## src/rtl/cla_adder_pipe.sv

```systemverilog
// Pipelined carry-lookahead adder/subtractor with valid/ready on both sides.
// Each rank resolves STAGE_GROUPS 4-bit CLA groups and hands its carry to the next rank.
module cla_adder_pipe #(
  parameter int WIDTH        = 16,
  parameter int STAGE_GROUPS = 2
) (
  input  logic             clk,
  input  logic             rst,
  input  logic             valid_in,
  output logic             ready_out,
  input  logic [WIDTH-1:0] A_in,
  input  logic [WIDTH-1:0] B_in,
  input  logic             C0_in,
  input  logic             SUB_in,
  output logic             valid_out,
  input  logic             ready_in,
  output logic [WIDTH-1:0] S_out,
  output logic             C_out,
  output logic             V_out,
  output logic             Z_out
);

  localparam int NSTAGE = WIDTH / (4 * STAGE_GROUPS);
  localparam int LAST   = NSTAGE - 1;

  if ((WIDTH % (4 * STAGE_GROUPS)) != 0 || NSTAGE < 1) begin : g_bad_width
    $error("cla_adder_pipe: WIDTH must be a nonzero multiple of 4*STAGE_GROUPS");
  end

  // Handshake: a beat moves across an interface on a rising edge where valid
  // and ready are both high; valid_out/S_out/flags hold while valid_out && !ready_in.

  // Returns {carry into bit 3, carry out, sum[3:0]} of one lookahead group.
  function automatic logic [5:0] cla4(input logic [3:0] a, input logic [3:0] b,
                                      input logic cin);
    logic [3:0] g;
    logic [3:0] p;
    logic [4:0] c;
    g    = a & b;
    p    = a ^ b;
    c[0] = cin;
    c[1] = g[0] | (p[0] & cin);
    c[2] = g[1] | (p[1] & g[0]) | (p[1] & p[0] & cin);
    c[3] = g[2] | (p[2] & g[1]) | (p[2] & p[1] & g[0]) | (p[2] & p[1] & p[0] & cin);
    c[4] = g[3] | (p[3] & g[2]) | (p[3] & p[2] & g[1]) | (p[3] & p[2] & p[1] & g[0])
         | (p[3] & p[2] & p[1] & p[0] & cin);
    return {c[3], c[4], p ^ c[3:0]};
  endfunction

  logic [NSTAGE-1:0] v_q;
  logic [NSTAGE-1:0] c_q;
  logic [WIDTH-1:0]  a_q [NSTAGE];
  logic [WIDTH-1:0]  b_q [NSTAGE];
  logic [WIDTH-1:0]  s_q [NSTAGE];
  logic              v_flag_q;
  logic              z_flag_q;

  logic [NSTAGE-1:0] load;
  logic [NSTAGE-1:0] nxt_c;
  logic [WIDTH-1:0]  in_a  [NSTAGE];
  logic [WIDTH-1:0]  in_b  [NSTAGE];
  logic [WIDTH-1:0]  nxt_s [NSTAGE];
  logic              c_top;
  logic              stall;
  logic              carry;
  logic [5:0]        grp;
  int                idx;

  assign stall     = v_q[LAST] && !ready_in;
  assign ready_out = !stall;

  always_comb begin
    load  = '0;
    nxt_c = '0;
    c_top = 1'b0;
    carry = 1'b0;
    grp   = '0;
    idx   = 0;
    for (int k = 0; k < NSTAGE; k++) begin
      if (k == 0) begin
        load[k]  = valid_in;
        in_a[k]  = A_in;
        in_b[k]  = SUB_in ? ~B_in : B_in;
        nxt_s[k] = '0;
        carry    = SUB_in | C0_in;
      end else begin
        load[k]  = v_q[k-1];
        in_a[k]  = a_q[k-1];
        in_b[k]  = b_q[k-1];
        nxt_s[k] = s_q[k-1];
        carry    = c_q[k-1];
      end
      // Group carries ripple across the groups owned by this rank.
      for (int g = 0; g < STAGE_GROUPS; g++) begin
        idx                = (k * STAGE_GROUPS + g) * 4;
        grp                = cla4(in_a[k][idx +: 4], in_b[k][idx +: 4], carry);
        nxt_s[k][idx +: 4] = grp[3:0];
        carry              = grp[4];
        c_top              = grp[5];
      end
      nxt_c[k] = carry;
    end
  end

  always_ff @(posedge clk) begin
    if (rst) begin
      v_q      <= '0;
      c_q      <= '0;
      v_flag_q <= 1'b0;
      z_flag_q <= 1'b0;
      for (int k = 0; k < NSTAGE; k++) begin
        a_q[k] <= '0;
        b_q[k] <= '0;
        s_q[k] <= '0;
      end
    end else if (!stall) begin
      v_q <= load;
      // Data registers only move with a real beat so idle outputs keep their last value.
      for (int k = 0; k < NSTAGE; k++) begin
        if (load[k]) begin
          a_q[k] <= in_a[k];
          b_q[k] <= in_b[k];
          s_q[k] <= nxt_s[k];
          c_q[k] <= nxt_c[k];
        end
      end
      if (load[LAST]) begin
        v_flag_q <= c_top ^ nxt_c[LAST];
        z_flag_q <= (nxt_s[LAST] == '0);
      end
    end
  end

  assign valid_out = v_q[LAST];
  assign S_out     = s_q[LAST];
  assign C_out     = c_q[LAST];
  assign V_out     = v_flag_q;
  assign Z_out     = z_flag_q;

endmodule
```

## config.mk

```make
export PLATFORM = asap7
export DESIGN_NAME = cla_adder_pipe
export DESIGN_NICKNAME = d
export VERILOG_FILES = /design/src/rtl/cla_adder_pipe.sv
export SDC_FILE = /design/constraint.sdc
export NUM_CORES = 1
export LEC_CHECK = 0
export ABC_AREA = 1
export BUFFER_PORTS_ARGS = -buffer_cell BUFx3_ASAP7_75t_R
export CAP_MARGIN = 10
export CORE_ASPECT_RATIO = 1.25
export CORE_MARGIN = 0.75
export CORE_UTILIZATION = 45
export CORNER = WC
export DETAILED_ROUTE_END_ITERATION = 10
export PLACE_DENSITY_LB_ADDON = 0.12
export SYNTH_ARGS = -nofsm -noshare
export SYNTH_HDL_FRONTEND = slang
export SYNTH_SLANG_ARGS = --single-unit
export TNS_END_PERCENT = 50
```

## constraint.sdc

```tcl
# times in ps, capacitances in fF
create_clock -name clk -period 650 [get_ports clk]
set_clock_uncertainty 20 [all_clocks]
set_input_delay 130 -clock clk [delete_from_list [all_inputs] [get_ports clk]]
set_output_delay 130 -clock clk [all_outputs]
set_load 2 [all_outputs]
```

==> After elaboration in Yosys (flattened, before gate mapping) <==
Memories as Yosys holds them, arrays and structs flattened.
Index checks and enable logic that the tools add are counted.
{ "word_totals": {"reg_bits": 6, "ram_bits": 96, "inputBits": 38, "output_inout_bits": 21, "elab_cells": 157, "n_memories": 3} }
{ "mem_list": {"columns": ["memory", "words", "width", "rd", "rd_clocked_by_memory_dff", "wr", "line", "source"], "rows": [
  ["a_q", 2, 16, 1, 0, 2, "52", "logic [WIDTH-1:0] a_q [NSTAGE];"],
  ["b_q", 2, 16, 1, 0, 2, "53", "logic [WIDTH-1:0] b_q [NSTAGE];"],
  ["s_q", 2, 16, 2, 0, 2, "54", "logic [WIDTH-1:0] s_q [NSTAGE];"]
]} }
{ "op_classes": {"muxes": 17, "n_bitwise": 126, "n_reduce_logical": 6} }
{ "ops": {"columns": ["operator", "count"], "rows": [
  ["2-to-1 mux 16 bit", 7],
  ["AND 1 bit", 64],
  ["OR 1 bit", 47],
  ["bitwise XOR 4 bit", 8],
  ["AND 4 bit", 4],
  ["logical NOT 16 bit", 1],
  ["inverter 16 bit", 1],
  ["2-to-1 mux 1 bit", 10],
  ["AND reduction 2 bit", 2],
  ["logical NOT 1 bit", 2],
  ["logical AND 1 bit", 1],
  ["inverter 1 bit", 1],
  ["bitwise XOR 1 bit", 1]
]} }

==> Depth between registers and ports, before layout <==
Gate-level depths: netlist of run 1.
{ "depth": {"depth_word": 12, "mapped_depth": 15, "mapped_depth_nobuf": 13} }

==> Least setup slack after synthesis of run 1 <==
No wires, ideal clock.
{ "synth_path": {"kind": "input to register", "start": "input SUB_in", "end": "memory s_q[0][7]", "setup_ps": 30.0, "t_arrival_ps": 604.5, "required_time_ps": 600.0, "setup_slack_ps": -4.5, "path_stages": 15, "n_path_buf": 2, "path_cell_list": "BUFx12f -> BUFx2 -> XOR2x2 -> FAx1 -> INVx1 -> NOR2x1 -> AOI21x1 -> AOI21x1 -> OAI21x1 -> FAx1 -> OR2x2 -> AO21x1 -> NAND2x1 -> NAND2x1 -> OAI21x1"} }
{ "synth_lines": {"columns": ["element", "line", "source"], "rows": [
  ["start: declaration", "14", "input logic SUB_in,"],
  ["end: declaration", "54", null]
]} }

==> Worst setup path after layout of run 1 <==
{ "layout_path": {"start": "register c_q[0]", "end": "register z_flag_q, in the netlist Z_out"} }
{ "layout_between": {"elab_cells_between_ends": 17, "cone_classes": "bitwise: 16; reduce/logical: 1"} }
{ "layout_lines": {"columns": ["element", "line", "source"], "rows": [
  ["start: declaration", "51", "logic [NSTAGE-1:0] c_q;"],
  ["start signal: indexed assignment", "124", "c_q[k] <= nxt_c[k];"],
  ["AND 1 bit", "46", "| (p[3] & p[2] & p[1] & p[0] & cin);"],
  ["OR 1 bit", "46", null],
  ["bitwise XOR 4 bit", "47", "return {c[3], c[4], p ^ c[3:0]};"],
  ["net grp[0]", "66", "logic [5:0] grp;"],
  ["logical NOT 16 bit", "129", "z_flag_q <= (nxt_s[LAST] == '0);"],
  ["end signal: assignment", "129", null],
  ["end: declaration", "56", "logic z_flag_q;"]
]} }
The timed path passes the listed nets, and every way through them passes these cells.
A chain may end at the register's enable or synchronous reset.

==> results.cfg, run 1 <==
[synth]
synth_compound_area_share_pct = 24.0
syn_area_um2 = 38.6
synthXorXnorAreaFrac_pct = 11.8
synthCells = 303
ys_ff_latch = 46
yosys.area_share.simple_pct = 14.4
synth_comb_area_leader = compound AO/OA/AOI/OAI gates
synthAdderAreaFrac_pct = 4.38
synth_cell_types = 27
synth_fp_nets = 348
yosysSeqAreaShare_pct = 34.7
synth_warnings = 1
syn_avg_cell_area_um2 = 0.127

[routing]
wl_per_cell_um = 1.39
routed_wl_um = 604
first_pass_iters = 2
wl_m3_um = 317
m4WireLength_um = 27
drc_errors = 0
ant_nets = 0
drt_iter0_drc = 71
vias = 2427
m2_length_um = 222
viasPerCell = 5.57

[finish]
layout_common_cells = INVx1, BUFx3, DFFHQNx1
fillCellCount = 509
layout_commonest_cell = INVx1
layout.nets = 405
synthToLayoutAreaGrowth_pct = 18.3
multi_input_area_um2 = 21.1
ff_latch_area_um2 = 13.4
layout-drive-gt1-share_pct = 33.3
antenna_cells = 0

[die]
coreArea_um2 = 84.8
fp.dieW_um = 9.79
row_count = 38
start_util_pct = 45.6
die_h_um = 11.9
die_area_um2 = 116
io_pins = 59

[timing]
max_freq_mhz = 1750
drv_slew = 0
final_period_minus_worst_setup_slack_ps = 572
relSlewSlack_pct = 60.4
period_share_pct = 88.0
fin_setup_tns_ps = 0
setup_violations = 0
worst-slew-pin-transition_ps = 127
grt_setup_unrepaired = no
hold_violations = 0
holdWs_ps = 46.6

[placed_design]
hpwlAfterDp_um = 502
io_buffers = 58
gp_congestion = 0.520

[clock_tree]
cts_resized = 0
cts_tree = done
cts_max_level = 2
clkLatencyLatePin_ps = 83
clk_pin_slew_ps = 62
cts-root-buf = BUFx2
postCtsSetupRepairBufs = 0
cts_made_buffers = 5
cts.path.max_buffers = 2
numClockSinks = 46
hold_buffers = 0

[hold_path]
min_to = a_q[0][15]
min_path_type = in -> reg
hold_depth = 2
hold_start = A_in[15]

[setup_path]
reg2reg_slack_ps = 78
cp.required_ps = 691
criticalPathCategory = reg -> reg
crit_fanout = 3
r2r_start = c_q[0]
critPathCaptureType = flop
r2r_cells = 12
cp-start-kind = flop
r2r_end = Z_out
cp_data_arrival_time_ps = 613

[run_status]
status = finished, final reports clean

[power_and_ir_drop]
leakage_nw = 518
powerDensity_nw_per_um2 = 3290
vdd_drop_max_v = 0.00104

[global_route]
grt_pass1_vias = 2491
grt-ovfl-total = 0
track_usage_pct = 6.90
grt_pass1_wl_um = 1020
grt_max_degree = 27

[job]
cap_viol_max_count = 0
## how the worst max path moves through the flow
| stage | from | endpoint | depth (start not counted) |
|---|---|---|---|
| 3_5_place_dp | SUB_in | s_q[0][7] | 14 |
| 4_1_cts | c_q[0] | Z_out | 12 |
| 3_3_place_gp | SUB_in | s_q[0][7] | 14 |
| 5_1_grt | c_q[0] | Z_out | 12 |
| 6_report | c_q[0] | Z_out | 12 |
| 2_1_floorplan | SUB_in | s_q[0][7] | 15 |
## state kept, by name (all words and copies together), names as in the netlist
register / cells
v_q: 2
c_q: 2
a_q: 8
b_q: 8
V_out: 1
s_q: 24
Z_out: 1
## synthesized netlist by cell type
library cell	instances	area share, %
AND4x1	2	0.53
OAI22x1	3	1.1
NOR2x2	1	0.38
XOR2x2	19	7.9
OR2x2	3	0.68
AND3x1	2	0.45
NAND3x1	1	0.42
XNOR2x2	5	2.1
INVx2	5	0.76
AO32x1	2	0.60
XNOR2x1	1	0.45
AOI21x1	13	3.9
OAI21x1	14	4.2
AO22x1	33	11
NOR2x1	17	3.9
NAND2x2	1	0.38
AO21x1	7	1.6
INVx1	67	7.6
AND2x2	12	2.7
OA21x2	5	1.3
NAND2x1	22	5.0
BUFx2	9	1.7
MAJx2	2	0.68
XOR2x1	3	1.4
BUFx12f	1	0.68
DFFHQNx1	46	35
FAx1	7	3.7
## per-layer routing
metal	part of all wire [%]	track usage, %
M4	4.5	2.04
M2	37	12.8
M3	52	15.4
M5	5.8	3.29
M7	0	0
M6	0	0
## power breakdown
part | switching (mW) | internal, mW
Clock | 0.0203 | 0.00892
Combinational | 0.0224 | 0.0229
Sequential | 0.00308 | 0.0724
Total | 0.0457 | 0.104
## per-stage QoR
step           power (mW)  util, %  instance area, um^2  setup WS (ps)  instances
5_1_grt             0.156     53.9                 45.7           47.6        436
3_3_place_gp        0.124     53.3                 45.1           22.9        429
2_1_floorplan       0.115        -                 38.6           7.27        303
4_1_cts             0.152     53.9                 45.7           71.2        436
6_report            0.150     53.9                 45.7           77.9        436
3_5_place_dp        0.125     53.3                 45.1           18.4        429
## critical path, cell delays in order, from the launching register on
cell      delay, ps
DFFHQNx1        108
INVx1            33
OAI21x1          26
OAI21x1          27
AOI21x1          41
FAx1            100
NOR2x1           28
AND3x1           40
AND4x1           50
NAND2x1          19
NOR2x1           21
OAI21x1          20
NAND2x1          17
## area by class of cell
class                   count  share of cell area (%)
flip-flops and latches     46                    29.4
clock buffers               6                    1.05
multi-input cells         175                    46.1
repair buffers             60                    11.4
well taps                  76                    4.85
inverters                  72                    7.05
clock inverters             1                   0.160
## logic make-up (layout without fill, tap and decap cells)
group	after synthesis	in the layout
AO/OA/AOI/OAI	77	77
adder cells (fa/ha/maj)	9	9
buffers and inverters	82	139
XOR/XNOR	28	28
flip-flops	46	46
AND/OR/NAND/NOR	61	61
Note: power is estimated with default switching activity, not from simulation.
==> run 2, diff against run 1 <==
PLACE_DENSITY = 0.71   (was not set)
PLACE_DENSITY_LB_ADDON = not set   (was 0.12)
==> run 2 against run 1 <==
  * Die area is the same
  * Sequential power about the same
  * Count of clock-buffer cells in the layout is 1 higher
  * Register-to-register slack improved by 8 ps
  * First-iteration DRC count decreased by 54%
  * Critical path type unchanged
  * Critical endpoint unchanged
  * Largest power group unchanged
==> results.cfg, run 2 (same netlist as run 1, synthesis figures left out) <==
[die]
coreArea_um2 = 84.8
row_count = 38
fp.dieW_um = 9.79
die_area_um2 = 116
die_h_um = 11.9
io_pins = 59
start_util_pct = 45.6

[clock_tree]
numClockSinks = 46
postCtsSetupRepairBufs = 0
cts_resized = 0
clkLatencyLatePin_ps = 82
hold_buffers = 0
cts_max_level = 2
cts-root-buf = BUFx2
cts.path.max_buffers = 2
cts_tree = done
cts_made_buffers = 5
clk_pin_slew_ps = 61

[global_route]
grt_use_m4_pct = 1.80
grt_pass1_vias = 2530
use_m2_pct = 13.4
track_usage_pct = 6.72
grt-ovfl-total = 0
grt_max_degree = 27
grtUsagem3_pct = 14.9
grt_busiest_layer = M3
grt_pass1_wl_um = 1010

[finish]
layout_common_cells = INVx1, BUFx3, DFFHQNx1
top_register = s_q
antenna_cells = 0
largest_register_ffs = 24
design_area_um2 = 45.7
largestRegisters = s_q: 24 flops, a_q: 8 flops, b_q: 8 flops
layout_commonest_cell = INVx1
fin_util_pct = 53.9
layout.nets = 406
synthToLayoutAreaGrowth_pct = 18.4
layout-drive-gt1-share_pct = 33.5

[hold_path]
min_path_type = in -> reg

[timing]
grt_setup_unrepaired = no
relSlewSlack_pct = 55.4
hold_violations = 0
max_freq_mhz = 1770
drv_slew = 0
final_period_minus_worst_setup_slack_ps = 564
worst-slew-pin-transition_ps = 143
setup_violations = 0
period_share_pct = 86.8
fin_setup_tns_ps = 0

[routing]
first_pass_iters = 2
drc_errors = 0
ant_nets = 0
viasPerCell = 5.53
wl_per_cell_um = 1.35
vias = 2415
routed_wl_um = 592
drt_iter0_drc = 33

[setup_path]
cp.required_ps = 692
cp_data_arrival_time_ps = 607
crit_fanout = 3
criticalPathCategory = reg -> reg
critPathCaptureType = flop
cp-start-kind = flop

[job]
cap_viol_max_count = 0

[power_and_ir_drop]
p_switching_uw = 45.0
power_frac_comb_pct = 30.8
p_int_uw = 104
vdd_drop_max_v = 0.00104
clkPwrFrac_pct = 18.6
powerDensity_nw_per_um2 = 3270
leakage_nw = 518
p_sw_share_pct = 30.1
seqPwrFrac_pct = 50.6

[placed_design]
hpwlAfterDp_um = 501
placed_cell_area_um2 = 45.2
io_buffers = 58
gp_congestion = 0.527

[run_status]
status = finished, final reports clean
[run 2: cell types whose count changed in the layout (fill, tap and decap cells not counted)]
cell | before | now
BUFx2 | 7 | 10
BUFx4f | 1 | 0
INVx3 | 1 | 0
[run 2: per-stage QoR]
stage / cells / hold slack [ps] / setup WS, ps / total power, mW
2_1_floorplan: 303 / 54.7 / 7.27 / 0.115
3_3_place_gp: 430 / 57.0 / 36.8 / 0.124
3_5_place_dp: 430 / 58.1 / 32.0 / 0.125
4_1_cts: 437 / 44.3 / 80.6 / 0.150
5_1_grt: 437 / 40.2 / 54.8 / 0.155
6_report: 437 / 47.9 / 85.6 / 0.149
[run 2: final timing paths]
check / depth (start not counted) / slack [ps] / start / to
min: 2 / 48 / A_in[14] / a_q[0][14]
max: 12 / 86 / c_q[0] / Z_out
max reg2reg: 12 / 86 / c_q[0] / Z_out
min reg2reg: 1 / 56 / s_q[0][29] / s_q[0][29]
[run 2: layout make-up]
cell class | count | area [um^2]
flip-flops and latches | 46 | 13.4
multi-input cells | 175 | 21.1
clock buffers | 7 | 0.510
repair buffers | 61 | 5.29
well taps | 76 | 2.22
inverters | 72 | 3.22
fillers | 491 | 39.0
[run 2: metal layers]
layer	vias up	part of all wire, %	wire (um)
M7	-	0	0
M6	0	0	0
M5	0	3.9	23
M4	32	5.4	32
M3	93	52	309
M2	1242	38	227
M1	1048	-	-
[run 2: critical path: stages, from the launching register on]
cell	delay, ps
DFFHQNx1	108
INVx1	34
OAI21x1	26
OAI21x1	27
AOI21x1	42
FAx1	100
NOR2x1	25
AND3x1	39
AND4x1	49
NAND2x1	19
NOR2x1	20
OAI21x1	20
NAND2x1	17
[run 2: power groups by stage]
stage	registers, mW	clock network (mW)	logic [mW]
finish	0.0755	0.0278	0.0460
global route	0.0759	0.0302	0.0489
CTS	0.0755	0.0284	0.0465
detailed placement	0.0784	0	0.0464
global placement	0.0783	0	0.0459
floorplan	0.0780	0	0.0372
==> run 3, diff against run 2 <==
CORE_UTILIZATION = 30   (was 45)
PLACE_DENSITY = not set   (was 0.71)
REMOVE_ABC_BUFFERS = 1   (was not set)
==> run 3 against run 2 <==
  * Total power grew 9.3%
  * Sequential power about the same
  * Maximum frequency is 1.1% lower
  * Clock power is 49% higher
  * Sequential share of layout area fell by 0.51 points
  * Utilization is 17 points lower
  * First-iteration DRC count decreased by 30%
  * Count of clock-buffer cells in the layout did not move
  * Sequential cell count stayed put
  * Final cell count is 3.4% higher
==> results.cfg, run 3 (same netlist as run 1, synthesis figures left out) <==
[job]
cap_viol_max_count = 0

[finish]
largest_register_ffs = 24
layout_commonest_cell = INVx1
fillCellCount = 639
layout_common_cells = INVx1, BUFx3, DFFHQNx1
top_register = s_q
layout-drive-gt1-share_pct = 33.3
largestRegisters = s_q: 24 flops, a_q: 8 flops, b_q: 8 flops
synthToLayoutAreaGrowth_pct = 20.5
antenna_cells = 0
fin_cells = 452
design_area_um2 = 46.5
layout.nets = 405

[clock_tree]
cts-root-buf = BUFx4
numClockSinks = 46
cts_resized = 0
cts_tree = done
postCtsSetupRepairBufs = 0
cts_made_buffers = 5
cts_max_level = 2
clkLatencyLatePin_ps = 83
hold_buffers = 0
clk_pin_slew_ps = 39
cts.path.max_buffers = 2

[die]
row_count = 46
start_util_pct = 30.8
die_area_um2 = 165
die_h_um = 14.2
io_pins = 59
coreArea_um2 = 125
fp.dieW_um = 11.6

[setup_path]
r2r_end = Z_out
cp.required_ps = 692
reg2reg_slack_ps = 79
r2r_start = c_q[0]
crit_start = c_q[0]
r2r_cells = 12
critPathCaptureType = flop
criticalPathCategory = reg -> reg
crit_fanout = 3
cp_data_arrival_time_ps = 613
cp-start-kind = flop

[routing]
first_pass_iters = 3
routed_wl_um = 669
drt_iter0_drc = 23
wl_per_cell_um = 1.48
ant_nets = 0
viasPerCell = 5.46
drc_errors = 0
vias = 2466

[hold_path]
hold_start = A_in[9]
hold_depth = 2
min_path_type = in -> reg
min_to = a_q[0][9]

[power_and_ir_drop]
leakage_nw = 527
vdd_drop_max_v = 0.000868
powerDensity_nw_per_um2 = 3510

[placed_design]
gp_congestion = 0.513
dp.cells = 445
hpwlAfterDp_um = 570
placed_cell_area_um2 = 45.6
io_buffers = 58

[timing]
max_freq_mhz = 1750
fin_setup_tns_ps = 0
worst-slew-pin-transition_ps = 137
hold_violations = 0
period_share_pct = 87.8
grt_setup_unrepaired = no
relSlewSlack_pct = 57.2
setup_violations = 0
final_period_minus_worst_setup_slack_ps = 571
drv_slew = 0

[global_route]
grt_pass1_vias = 2531
grt_max_degree = 27
track_usage_pct = 5.33
grt-ovfl-total = 0
grt_pass1_wl_um = 1120

[run_status]
status = finished, final reports clean
-- run 3: cell types whose count changed in the layout (fill, tap and decap cells not counted) --
cell    previous run  this run
BUFx10             0         2
BUFx4              0         5
BUFx2             10         2
-- run 3: metrics by stage --
stage | worst slack, ps | total power [mW] | hold slack [ps] | util (%)
5_1_grt | 54.0 | 0.169 | 49.1 | 37.1
6_report | 79.3 | 0.163 | 54.5 | 37.1
3_5_place_dp | 16.6 | 0.125 | 59.5 | 36.4
3_3_place_gp | 23.6 | 0.125 | 59.9 | 36.4
4_1_cts | 75.4 | 0.164 | 52.8 | 37.1
2_1_floorplan | 80.8 | 0.114 | 54.7 | -
-- run 3: worst max-delay path, stage by stage, from the launching register on --
cell	delay (ps)
DFFHQNx1	102
INVx1	34
OAI21x1	27
OAI21x1	28
AOI21x1	41
FAx1	110
NOR2x1	26
AND3x1	40
AND4x1	48
NAND2x1	19
NOR2x1	19
OAI21x1	19
NAND2x1	17
-- run 3: worst max path at each step --
| stage | to | slack [ps] | cells after the start |
|---|---|---|---|
| 2_1_floorplan | s_q[0][7] | 81 | 13 |
| 3_3_place_gp | s_q[0][7] | 24 | 14 |
| 3_5_place_dp | s_q[0][7] | 17 | 14 |
| 4_1_cts | Z_out | 75 | 12 |
| 5_1_grt | Z_out | 54 | 12 |
| 6_report | Z_out | 79 | 12 |
-- run 3: layout make-up --
type / instances / area [um^2] / share of cell area [%]
Clock buffer: 7 / 0.919 / 1.97
Inverter: 72 / 3.22 / 6.93
Multi-Input combinational cell: 175 / 21.1 / 45.3
Sequential cell: 46 / 13.4 / 28.8
Tap cell: 92 / 2.68 / 5.77
Timing Repair Buffer: 60 / 5.22 / 11.2
-- run 3: per-layer routing --
metal / vias up / global-route usage (%) / wire [um] / part of all wire, %
M7: - / 0 / 0 / 0
M1: 1044 / - / - / -
M6: 0 / 0 / 0 / 0
M5: 0 / 2.31 / 35 / 5.2
M4: 35 / 1.65 / 41 / 6.1
M3: 92 / 11.2 / 340 / 51
M2: 1295 / 10.7 / 251 / 38
-- run 3: where the power goes --
| group | switching [mW] | internal (mW) |
|---|---|---|
| Clock | 0.0204 | 0.0210 |
| Combinational | 0.0229 | 0.0229 |
| Sequential | 0.00303 | 0.0725 |
| Total | 0.0463 | 0.116 |
